<file path="src/rtl/shot_controller.sv">
// shot_controller
//   Initiator side of one matrix-memory input port. Turns a player shot (x,y)
//   into a single read-modify-write of the board memory, then classifies the
//   old cell value as miss / hit / repeat, or reports invalid / timeout.
//   It also counts accepted legal shots and latches game-over once the last
//   submarine cell has been destroyed.
//
//   Cell encoding: bit0 = submarine present, bit1 = already shot.
//   A shot always writes 2'b10.
//
// Ports
//   clk, rstn            clock (rising edge), asynchronous active-low reset
//   shot_valid/ready     shot handshake; ready only while idle
//   shot_x, shot_y       shot coordinates
//   mem_x, mem_y         memory cell address (held between requests)
//   mem_wr_en            memory write enable
//   mem_data_in          memory write data (held between requests)
//   mem_data_in_valid    memory request strobe
//   mem_data_out         old cell value returned by memory
//   mem_data_out_valid   memory response strobe
//   mem_empty            memory reports no submarine bits left
//   res_valid            one-cycle result strobe
//   res_code             00 miss, 01 hit, 10 repeat, 11 invalid/timeout
//   shot_count           accepted legal shots, saturating
//   game_over            sticky until reset
module shot_controller #(
    parameter int WIDTH   = 6,
    parameter int TIMEOUT = 8,
    parameter int CNT_W   = 8
) (
    input  logic             clk,
    input  logic             rstn,
    input  logic             shot_valid,
    output logic             shot_ready,
    input  logic [2:0]       shot_x,
    input  logic [2:0]       shot_y,
    output logic [2:0]       mem_x,
    output logic [2:0]       mem_y,
    output logic             mem_wr_en,
    output logic [1:0]       mem_data_in,
    output logic             mem_data_in_valid,
    input  logic [1:0]       mem_data_out,
    input  logic             mem_data_out_valid,
    input  logic             mem_empty,
    output logic             res_valid,
    output logic [1:0]       res_code,
    output logic [CNT_W-1:0] shot_count,
    output logic             game_over
);

    localparam int TMR_W = $clog2(TIMEOUT + 1);

    localparam logic [1:0] CODE_MISS    = 2'b00;
    localparam logic [1:0] CODE_HIT     = 2'b01;
    localparam logic [1:0] CODE_REPEAT  = 2'b10;
    localparam logic [1:0] CODE_INVALID = 2'b11;

    typedef enum logic [2:0] {
        S_IDLE,
        S_ISSUE,
        S_WAIT,
        S_REPORT,
        S_OVER
    } state_t;

    state_t             state_q,       state_d;
    logic [2:0]         mem_x_q,       mem_x_d;
    logic [2:0]         mem_y_q,       mem_y_d;
    logic [1:0]         mem_data_in_q, mem_data_in_d;
    logic [TMR_W-1:0]   timer_q,       timer_d;
    logic [1:0]         code_q,        code_d;
    logic [CNT_W-1:0]   count_q,       count_d;
    logic               game_over_q,   game_over_d;
    logic               shot_legal;

    assign shot_legal = ({29'b0, shot_x} < 32'(WIDTH)) &&
                        ({29'b0, shot_y} < 32'(WIDTH));

    always_ff @(posedge clk or negedge rstn) begin
        if (!rstn) begin
            state_q       <= S_IDLE;
            mem_x_q       <= '0;
            mem_y_q       <= '0;
            mem_data_in_q <= '0;
            timer_q       <= '0;
            code_q        <= '0;
            count_q       <= '0;
            game_over_q   <= 1'b0;
        end else begin
            state_q       <= state_d;
            mem_x_q       <= mem_x_d;
            mem_y_q       <= mem_y_d;
            mem_data_in_q <= mem_data_in_d;
            timer_q       <= timer_d;
            code_q        <= code_d;
            count_q       <= count_d;
            game_over_q   <= game_over_d;
        end
    end

    always_comb begin
        state_d       = state_q;
        mem_x_d       = mem_x_q;
        mem_y_d       = mem_y_q;
        mem_data_in_d = mem_data_in_q;
        timer_d       = timer_q;
        code_d        = code_q;
        count_d       = count_q;
        game_over_d   = game_over_q;

        case (state_q)
            S_IDLE: begin
                if (shot_valid) begin
                    if (!shot_legal) begin
                        code_d  = CODE_INVALID;
                        state_d = S_REPORT;
                    end else begin
                        // Address registers only move for legal shots, so
                        // they keep the last real request otherwise.
                        mem_x_d       = shot_x;
                        mem_y_d       = shot_y;
                        mem_data_in_d = 2'b10;
                        state_d       = S_ISSUE;
                    end
                end
            end
            S_ISSUE: begin
                timer_d = '0;
                if (count_q != {CNT_W{1'b1}}) begin
                    count_d = count_q + CNT_W'(1);
                end
                state_d = S_WAIT;
            end
            S_WAIT: begin
                if (mem_data_out_valid) begin
                    if (mem_data_out[1]) begin
                        code_d = CODE_REPEAT;
                    end else if (mem_data_out[0]) begin
                        code_d = CODE_HIT;
                    end else begin
                        code_d = CODE_MISS;
                    end
                    state_d = S_REPORT;
                end else if (timer_q == TMR_W'(TIMEOUT - 1)) begin
                    // This is the TIMEOUT-th cycle spent waiting.
                    code_d  = CODE_INVALID;
                    state_d = S_REPORT;
                end else begin
                    timer_d = timer_q + TMR_W'(1);
                end
            end
            S_REPORT: begin
                // mem_empty is looked at here rather than in WAIT so the
                // shot's own write is already reflected in it.
                if (code_q == CODE_HIT && mem_empty) begin
                    game_over_d = 1'b1;
                    state_d     = S_OVER;
                end else begin
                    state_d = S_IDLE;
                end
            end
            S_OVER: begin
                state_d = S_OVER;
            end
            default: begin
                state_d = S_IDLE;
            end
        endcase
    end

    // Gating with rstn keeps ready low while reset is held even though the
    // state register already sits in IDLE.
    assign shot_ready        = (state_q == S_IDLE) && rstn;
    assign mem_data_in_valid = (state_q == S_ISSUE);
    assign mem_wr_en         = (state_q == S_ISSUE);
    assign mem_x             = mem_x_q;
    assign mem_y             = mem_y_q;
    assign mem_data_in       = mem_data_in_q;
    assign res_valid         = (state_q == S_REPORT);
    assign res_code          = code_q;
    assign shot_count        = count_q;
    assign game_over         = game_over_q;

endmodule

</file>
<file path="config.mk">
export PLATFORM = ihp-sg13g2
export DESIGN_NAME = shot_controller
export DESIGN_NICKNAME = d
export VERILOG_FILES = /design/src/rtl/shot_controller.sv
export SDC_FILE = /design/constraint.sdc
export NUM_CORES = 1
export LEC_CHECK = 0
export BUFFER_PORTS_ARGS = -buffer_cell sg13g2_buf_1
export CAP_MARGIN = 20
export CORE_UTILIZATION = 30
export CTS_CLUSTER_SIZE = 8
export DETAILED_ROUTE_END_ITERATION = 16
export PLACE_DENSITY = 0.59
export SYNTH_ARGS = -nofsm -noshare
export SYNTH_HDL_FRONTEND = slang
export SYNTH_SLANG_ARGS = --single-unit
</file>
<file path="constraint.sdc">
create_clock -name clk -period 1.34 [get_ports clk]
set_clock_uncertainty 0.15 [all_clocks]
set_input_delay 0.402 -clock clk [delete_from_list [all_inputs] [get_ports clk]]
set_output_delay 0.402 -clock clk [all_outputs]
set_load 0.02 [all_outputs]
</file>
==> results of run 1 <==
registers in the layout, indices dropped and copies added (netlist names):
| signal | count |
|---|---|
| state_q | 3 |
| shot_count | 8 |
| timer_q | 4 |
| res_code | 2 |
| mem_y | 3 |
| mem_x | 3 |
| game_over | 1 |
| mem_data_in | 1 |
repair_timing:
action,CTS,global route
setup buffers,4,5
gates resized for setup,11,5
pin swaps,1,3
endpoints found under the setup margin,4,5
hold buffers,0,0
worst paths after layout:
kind / startpoint / to / slack, ps / cells past startpoint
setup / recovery: state_q[1] / mem_wr_en / 20 / 4
hold / removal: mem_data_in[1] / mem_data_in[1] / 140 / 1
setup reg to reg: state_q[1] / shot_count[4] / 100 / 6
hold reg to reg: mem_data_in[1] / mem_data_in[1] / 140 / 1
max in group asynchronous: rstn / shot_count[0] / 330 / 3
min in group asynchronous: rstn / mem_data_in[1] / 420 / 2
power by group through the flow:
stage	combinational (W)	clock, W	sequential [W]
4_1_cts	0.000854	0.000311	0.00156
3_3_place_gp	0.000762	0	0.00154
5_1_grt	0.000989	0.000343	0.00159
3_5_place_dp	0.000781	0	0.00156
2_1_floorplan	0.000445	0	0.00165
6_report	0.000889	0.000299	0.00156
synth_stat cells (2+ instances only):
library cell	count	area, um^2
buf_1	2	14.5
o21ai_1	4	36.3
nor3_1	6	54.4
nor2b_1	2	18.1
nand2_1	6	43.5
a221oi_1	2	29.0
nand2b_1	5	45.4
a21o_1	2	25.4
and2_1	4	36.3
a22oi_1	2	21.7
mux2_1	11	200
or2_1	2	18.1
nor2_1	12	87.1
a21oi_1	10	90.7
nand3_1	8	72.6
dfrbpq_1	25	1220
inv_1	8	43.5
routing by layer:
layer | vias up | track usage (%)
Metal1 | 545 | -
Metal5 | - | 0
Metal4 | 0 | 0
Metal2 | 421 | 10.2
Metal3 | 4 | 7.04
logic make-up (layout without fill, tap and decap cells):
family          count (synthesis)  after routing
other cells                     1              1
compound gates                 20             20
buf+inv                        13             68
mux                            11             11
simple gates                   52             52
flops                          25             25
through the flow:
step                      power (W)  hold slack, ps
final                       0.00274             136
after global routing        0.00292             152
after CTS                   0.00273             139
after detailed placement    0.00234             130
after global placement      0.00230             121
after floorplan             0.00209             116
area by class of cell:
cell class | count | share of cell area, %
multi-input cells | 83 | 33.3
tie cells | 1 | 0.269
inverters | 9 | 2.02
clock buffers | 5 | 2.69
clock inverters | 3 | 0.606
flip-flops and latches | 25 | 45.6
repair buffers | 51 | 15.5
critical path, delay by kind of cell, from the launching register on:
| kind | cells | cell delay, ps |
|---|---|---|
| and+or+nand+nor | 2 | 250 |
| DFF | 1 | 200 |
| buffers and inverters | 2 | 130 |
==> flow_metrics.tcl, run 1 <==
set metrics [dict create \
    die_x_um 121 \
    synthFlopType "dfrbpq_1" \
    crit_type "reg -> out" \
    metal2Wirelength_um 2300 \
    drv_cap 0 \
    die_h_um 121 \
    tapCellCount 0 \
    worstPathRequired_ps 790 \
    drive_gt1_share_pct 13.6 \
    tightest_slew_ps 233 \
    combPwrFrac_pct 32.4 \
    grt_util_all_layers_pct 4.22 \
    worst_setup_path_end_kind "output pin" \
    final-hold-violation-count 0 \
    synth_compound_area_share_pct 9.21 \
    synth.area.mux_share_pct 9.05 \
    area.sequential_um2 1230 \
    wl_metal3_um 1810 \
    syn-cell-area_um2 2210 \
    drtPass1Iterations 4 \
    synth_cell_types 28 \
    relSlewSlack_pct 90.7 \
    num_rows 22 \
    clkTransAtPathRegs_ps 50 \
    syn-num-nets 135 \
    synth-xor-area-share_pct 0 \
    drt-total-wl_um 4130 \
    clock_latency_ps 190 \
    pin_count 36 \
    synth-seq-cells 25 \
    period_share_pct 98.4 \
    layout_commonest_cell "buf_1" \
    cp_slowest_cell "dfrbpq_2" \
    start_util_pct 31.1 \
    placed_cells 160 \
    syn_to_final_growth_pct 22.2 \
    grt_first_pass_wirelength_um 6790 \
    slew_viol_final 0 \
    intPower_w 0.00195 \
    worstPathArrival_ps 770 \
    place_congestion 0.559 \
    period_minus_slack_ps 1320 \
    fillers 455 \
    hpwlAfterDp_um 3420 \
    leakagePower_nw 287 \
    pwr-share-clk_pct 10.9 \
    start_kind "flip-flop" \
    layout_common_cells "buf_1, dfrbpq_1, mux2_1, nor2_1, inv_1" \
    cts_buffers 5 \
    clockBufferDepth 2 \
    synth-simple-area-share_pct 21.5 \
    wire_per_inst_um 23.3 \
    drv_fanout 0 \
    ys_warn_count 1 \
    synth_comb_area_leader "simple AND/OR/NAND/NOR gates" \
    die_area_um2 14600 \
    grt-ovfl-total 0 \
    seq_area_frac_synth_pct 55.5 \
    place_ws_ps 69.8 \
    fin_nets 189 \
    power_density_nw_per_um2 1020 \
    final_util_pct 37.9 \
    seq_power_share_pct 56.7 \
    dr_wl_metal4_um 19 \
    setup_viol 0 \
    setup-tns-final_ps 0 \
    ant_nets 0 \
    status "complete, no violations" \
    dr.max_layer_used "Metal4" \
    syn_avg_cell_area_um2 18.1 \
    hold_path.class "reg -> reg" \
    cts.sinks 25 \
    max_freq_mhz 758 \
    tritoncts "done" \
    num_antenna_cells 0 \
    grt_setup_unrepaired "yes" \
    synth_cells 122 \
    grt_start_max_net_pins 9 \
    path_max_fanout 4 \
    netSwitchingFraction_pct 28.9 \
    core_um2 7110 \
    drt_iter0_drc 66 \
    multi_input_area_um2 898 \
    cts-root-buf "buf_4" \
    drc 0 \
    worst_slack_ps 21.1 \
    irDropWorstVdd_mv 5.09 \
    grt_antenna_before_repair 0 \
    htree_levels 2 \
    grt_pass1_vias 1075 \
    switchingPower_w 0.000793 \
    max_stage_delay_ps 200 \
    final_area_um2 2700 \
    io_buffers 34 \
    vias 970 \
    path_cells "nand2b_2 -> or2_2 -> inv_4 -> buf_8" \
    via_per_inst 5.48 \
    dpl_cell_area_um2 2470 \
    final_cells 177 \
]
No activity file was read; power rests on OpenSTA's default activity.
==> run 2: changes to the inputs <==
--- a/config.mk
+++ b/config.mk
@@ -5,12 +5,13 @@
 export SDC_FILE = /design/constraint.sdc
 export NUM_CORES = 1
 export LEC_CHECK = 0
-export BUFFER_PORTS_ARGS = -buffer_cell sg13g2_buf_1
 export CAP_MARGIN = 20
 export CORE_UTILIZATION = 30
 export CTS_CLUSTER_SIZE = 8
 export DETAILED_ROUTE_END_ITERATION = 16
-export PLACE_DENSITY = 0.59
+export DONT_BUFFER_PORTS = 1
+export HOLD_SLACK_MARGIN = 0.02
+export PLACE_DENSITY = 0.53
 export SYNTH_ARGS = -nofsm -noshare
 export SYNTH_HDL_FRONTEND = slang
 export SYNTH_SLANG_ARGS = --single-unit
==> flow_metrics.tcl, run 2 (synthesis gave the netlist of run 1 again) <==
set metrics [dict create \
    clockBufferDepth 2 \
    via_per_inst 6.07 \
    drv_fanout 0 \
    hold_slack_ps 149 \
    die_x_um 121 \
    worst_setup_path_end_kind "output pin" \
    path_buf_inv 1 \
    core_um2 7110 \
    crit_type "reg -> out" \
    clkTransAtPathRegs_ps 50 \
    grt_start_max_net_pins 27 \
    irDropWorstVdd_mv 8.09 \
    wire_per_inst_um 27.9 \
    relSlewSlack_pct 89.9 \
    use_metal3_pct 7.26 \
    path_delay_family "simple AND/OR/NAND/NOR gates" \
    path_cells "nand2b_2 -> or2_2 -> inv_8" \
    slew_viol_final 0 \
    drtPass1Iterations 3 \
    cts-root-buf "buf_4" \
    drt_iter0_drc 33 \
    grt_antenna_before_repair 0 \
    drv_cap 0 \
    clock_latency_ps 200 \
    drt-total-wl_um 3900 \
    grtUsagemetal2_pct 8.18 \
    num_rows 22 \
    place_congestion 0.541 \
    top_usage_layer "Metal2" \
    hpwlAfterDp_um 3010 \
    setup_viol 0 \
    grt_first_pass_wirelength_um 5950 \
    worstPathRequired_ps 790 \
    cts.sinks 25 \
    grt_pass1_vias 904 \
    power_density_nw_per_um2 1080 \
    grt-ovfl-total 0 \
    tritoncts "done" \
    max_stage_delay_ps 200 \
    worstPathArrival_ps 750 \
    largest_reg_flops 8 \
    period_share_pct 96.9 \
    drive_gt1_share_pct 12.9 \
    max_freq_mhz 770 \
    cts_buffers 5 \
    final_area_um2 2380 \
    timing.rr.start "state_q[1]" \
    final_cells 140 \
    drc 0 \
    grt_util_all_layers_pct 3.85 \
    start_util_pct 31.1 \
    grt_setup_unrepaired "yes" \
    tapCellCount 0 \
    fin_nets 152 \
    htree_levels 2 \
    die_area_um2 14600 \
    fillers 467 \
    ant_nets 0 \
    layout_common_cells "dfrbpq_1, buf_1, mux2_1, nor2_1, inv_1" \
    path_max_fanout 6 \
    hold_path.class "in -> async" \
    status "complete, no violations" \
    num_antenna_cells 0 \
    metal4_usage_pct 0 \
    vias 850 \
    die_h_um 121 \
    crit_start "state_q[1]" \
    leakagePower_nw 304 \
    dpl_cell_area_um2 2220 \
    io_buffers 0 \
    tightest_slew_ps 254 \
    pin_count 36 \
    syn_to_final_growth_pct 7.98 \
    layout_commonest_cell "dfrbpq_1" \
    cp_slowest_cell "dfrbpq_2" \
    start_kind "flip-flop" \
    final-hold-violation-count 0 \
    p_total_w 0.00258 \
    placed_cells 127 \
    period_minus_slack_ps 1300 \
]
run 2: changes by cell type in the layout (fill, tap and decap cells not counted):
| cell | delta |
|---|---|
| and2_1 | -1 |
| and2_2 | +1 |
| buf_1 | -32 |
| buf_2 | -2 |
| buf_4 | -1 |
| buf_8 | -2 |
| inv_4 | -1 |
| inv_8 | +1 |
| nand2_1 | +1 |
| nand2_2 | -1 |
| nor3_1 | +1 |
| nor3_2 | -1 |
run 2: final timing paths:
kind,slack (ps),end,cells after the start
min reg2reg,150,timer_q[3],1
min,150,mem_x[2],0
max in group asynchronous,860,shot_count[4],0
max,40,mem_data_in_valid,3
min in group clk,150,timer_q[3],1
max reg2reg,180,timer_q[1],5
run 2: layer usage:
metal	part of all wire, %	wire length, um	up-vias
Metal1	-	-	467
Metal5	0	0	-
Metal3	52	2030	2
Metal4	0.33	13	0
Metal2	48	1860	381
run 2: repair_timing:
action,in CTS,in global routing
setup endpoints to repair,4,3
hold buffers,0,0
pin swaps,1,1
gates resized for setup,7,2
cloned,0,0
setup buffers,2,3
run 2: power by group:
group	switching (W)	internal (W)
sequential	0.000222	0.00140
combinational	0.000361	0.000289
clock	0.000164	0.000145
run 2: cell type report:
type	count	area [um^2]	area share (%)
inverters	9	61.7	2.59
clock inverters	3	16.3	0.685
clock buffers	5	72.6	3.05
multi-input cells	83	889	37.3
repair buffers	14	105	4.42
flip-flops and latches	25	1230	51.6
tie cells	1	7.26	0.305
run 2: through the flow:
step	utilization [%]	TNS, ps	setup WS, ps
final	33.5	0	42.1
after detailed placement	31.3	0	136
after CTS	33.0	0	18.3
after floorplan	-	0	67.6
after global placement	31.3	0	162
after global routing	33.5	-20.1	-10.2
==> run 3: changes to the inputs <==
--- a/config.mk
+++ b/config.mk
@@ -10,6 +10,7 @@
 export CTS_CLUSTER_SIZE = 8
 export DETAILED_ROUTE_END_ITERATION = 16
 export DONT_BUFFER_PORTS = 1
+export GPL_TIMING_DRIVEN = 0
 export HOLD_SLACK_MARGIN = 0.02
 export PLACE_DENSITY = 0.53
 export SYNTH_ARGS = -nofsm -noshare
==> flow_metrics.tcl, run 3 (synthesis gave the netlist of run 1 again) <==
set metrics [dict create \
    status "finished, violations left" \
    violations "negative setup slack" \
    pin_count 36 \
    clockBufferDepth 2 \
    cp_slowest_cell "dfrbpq_2" \
    drv_fanout 0 \
    tightest_slew_ps 226 \
    path_cells "nand2b_2 -> or2_2 -> inv_8 -> buf_16" \
    path_delay_family "simple AND/OR/NAND/NOR gates" \
    core_um2 7110 \
    drv_cap 0 \
    final_cells 136 \
    vias 858 \
    num_rows 22 \
    grt_first_pass_wirelength_um 6050 \
    tritoncts "done" \
    via_per_inst 6.31 \
    grt-ovfl-total 0 \
    cp_num_cells 4 \
    grt_pass1_vias 887 \
    leakagePower_nw 306 \
    cts.sinks 25 \
    tapCellCount 0 \
    num_antenna_cells 0 \
    fin_nets 148 \
    p_total_w 0.00261 \
    die_area_um2 14600 \
    holdPathStages 1 \
    cts_buffers 5 \
    clock_latency_ps 200 \
    placed_cells 124 \
    cts-root-buf "buf_4" \
    io_buffers 0 \
    worst_setup_path_end_kind "output pin" \
    grt_antenna_before_repair 0 \
    syn_to_final_growth_pct 9.29 \
    crit_type "reg -> out" \
    path_buf_inv 2 \
    hpwlAfterDp_um 2920 \
    dpl_cell_area_um2 2220 \
    drtPass1Iterations 4 \
    slew_viol_final 0 \
    drc 0 \
    die_h_um 121 \
    final_area_um2 2410 \
    period_share_pct 101 \
    max_freq_mhz 742 \
    worstPathArrival_ps 800 \
    period_minus_slack_ps 1350 \
    die_x_um 121 \
    start_util_pct 31.1 \
    start_kind "flip-flop" \
    grt_setup_unrepaired "yes" \
    relSlewSlack_pct 91.0 \
    htree_levels 2 \
    grt_start_max_net_pins 27 \
    setup_viol 1 \
    place_congestion 0.520 \
    largest_reg_flops 8 \
    hold_path.class "reg -> reg" \
    power_density_nw_per_um2 1080 \
    clkTransAtPathRegs_ps 50 \
    r2r.worst_path.cells 4 \
    drt-total-wl_um 3770 \
    final-hold-violation-count 0 \
    path_max_fanout 6 \
    ant_nets 0 \
    cts_hold_buf 0 \
    grt_util_all_layers_pct 3.90 \
    worstPathRequired_ps 790 \
    max_stage_delay_ps 200 \
    layout_commonest_cell "dfrbpq_1" \
    drive_gt1_share_pct 14.0 \
    irDropWorstVdd_mv 7.69 \
    layout_common_cells "dfrbpq_1, mux2_1, nor2_1, inv_1, a21oi_1" \
    drt_iter0_drc 26 \
    worst_slack_ps -7.25 \
    fillers 450 \
    wire_per_inst_um 27.7 \
]
-- run 3: changes by cell type in the layout (fill, tap and decap cells not counted), sizes merged --
cell / delta
buf: -4
-- run 3: path summary, 6_finish.rpt --
check / from / endpoint / slack [ps]
hold reg to reg: timer_q[3] / timer_q[3] / 140
min in group asynchronous: rstn / mem_y[2] / 150
max in group asynchronous: rstn / shot_count[0] / 860
hold / removal: timer_q[3] / timer_q[3] / 140
setup / recovery: state_q[1] / mem_wr_en / -7
setup reg to reg: shot_count[4] / shot_count[6] / 120
-- run 3: power breakdown --
group          internal, W  switching (W)  total, W
registers          0.00140       0.000301   0.00170
logic             0.000329       0.000276  0.000605
clock network     0.000144       0.000156  0.000300
-- run 3: layout make-up --
type / count / area [um^2] / area share [%]
Buffer: 3 / 61.7 / 2.56
Sequential cell: 25 / 1230 / 50.9
Clock buffer: 5 / 72.6 / 3.01
Clock inverter: 3 / 16.3 / 0.677
Multi-Input combinational cell: 83 / 889 / 36.9
Tie cell: 1 / 7.26 / 0.301
Inverter: 9 / 61.7 / 2.56
Timing Repair Buffer: 7 / 74.4 / 3.09
-- run 3: layer usage --
metal	global-route usage, %	vias to the layer above	wire, um	share of wire (%)
Metal2	8.73	389	1810	48
Metal1	-	461	-	-
Metal3	7.04	8	1940	51
Metal5	0	-	0	0
Metal4	0	0	21	0.56
-- run 3: stage by stage --
step	hold WS (ps)	setup slack, ps	setup TNS (ps)	utilization [%]
CTS	148	-106	-247	33.5
floorplan	116	67.6	0	-
finish	145	-7.25	-7.25	33.9
detailed placement	134	-176	-200	31.3
global placement	132	-12.6	-12.6	31.1
global route	137	-68.4	-94.5	33.9
-- run 3: repair_timing --
action	in CTS	in global routing
pin swaps	1	2
setup buffers	5	1
endpoints found under the setup margin	4	4
gates resized for setup	8	7
gates cloned	0	0
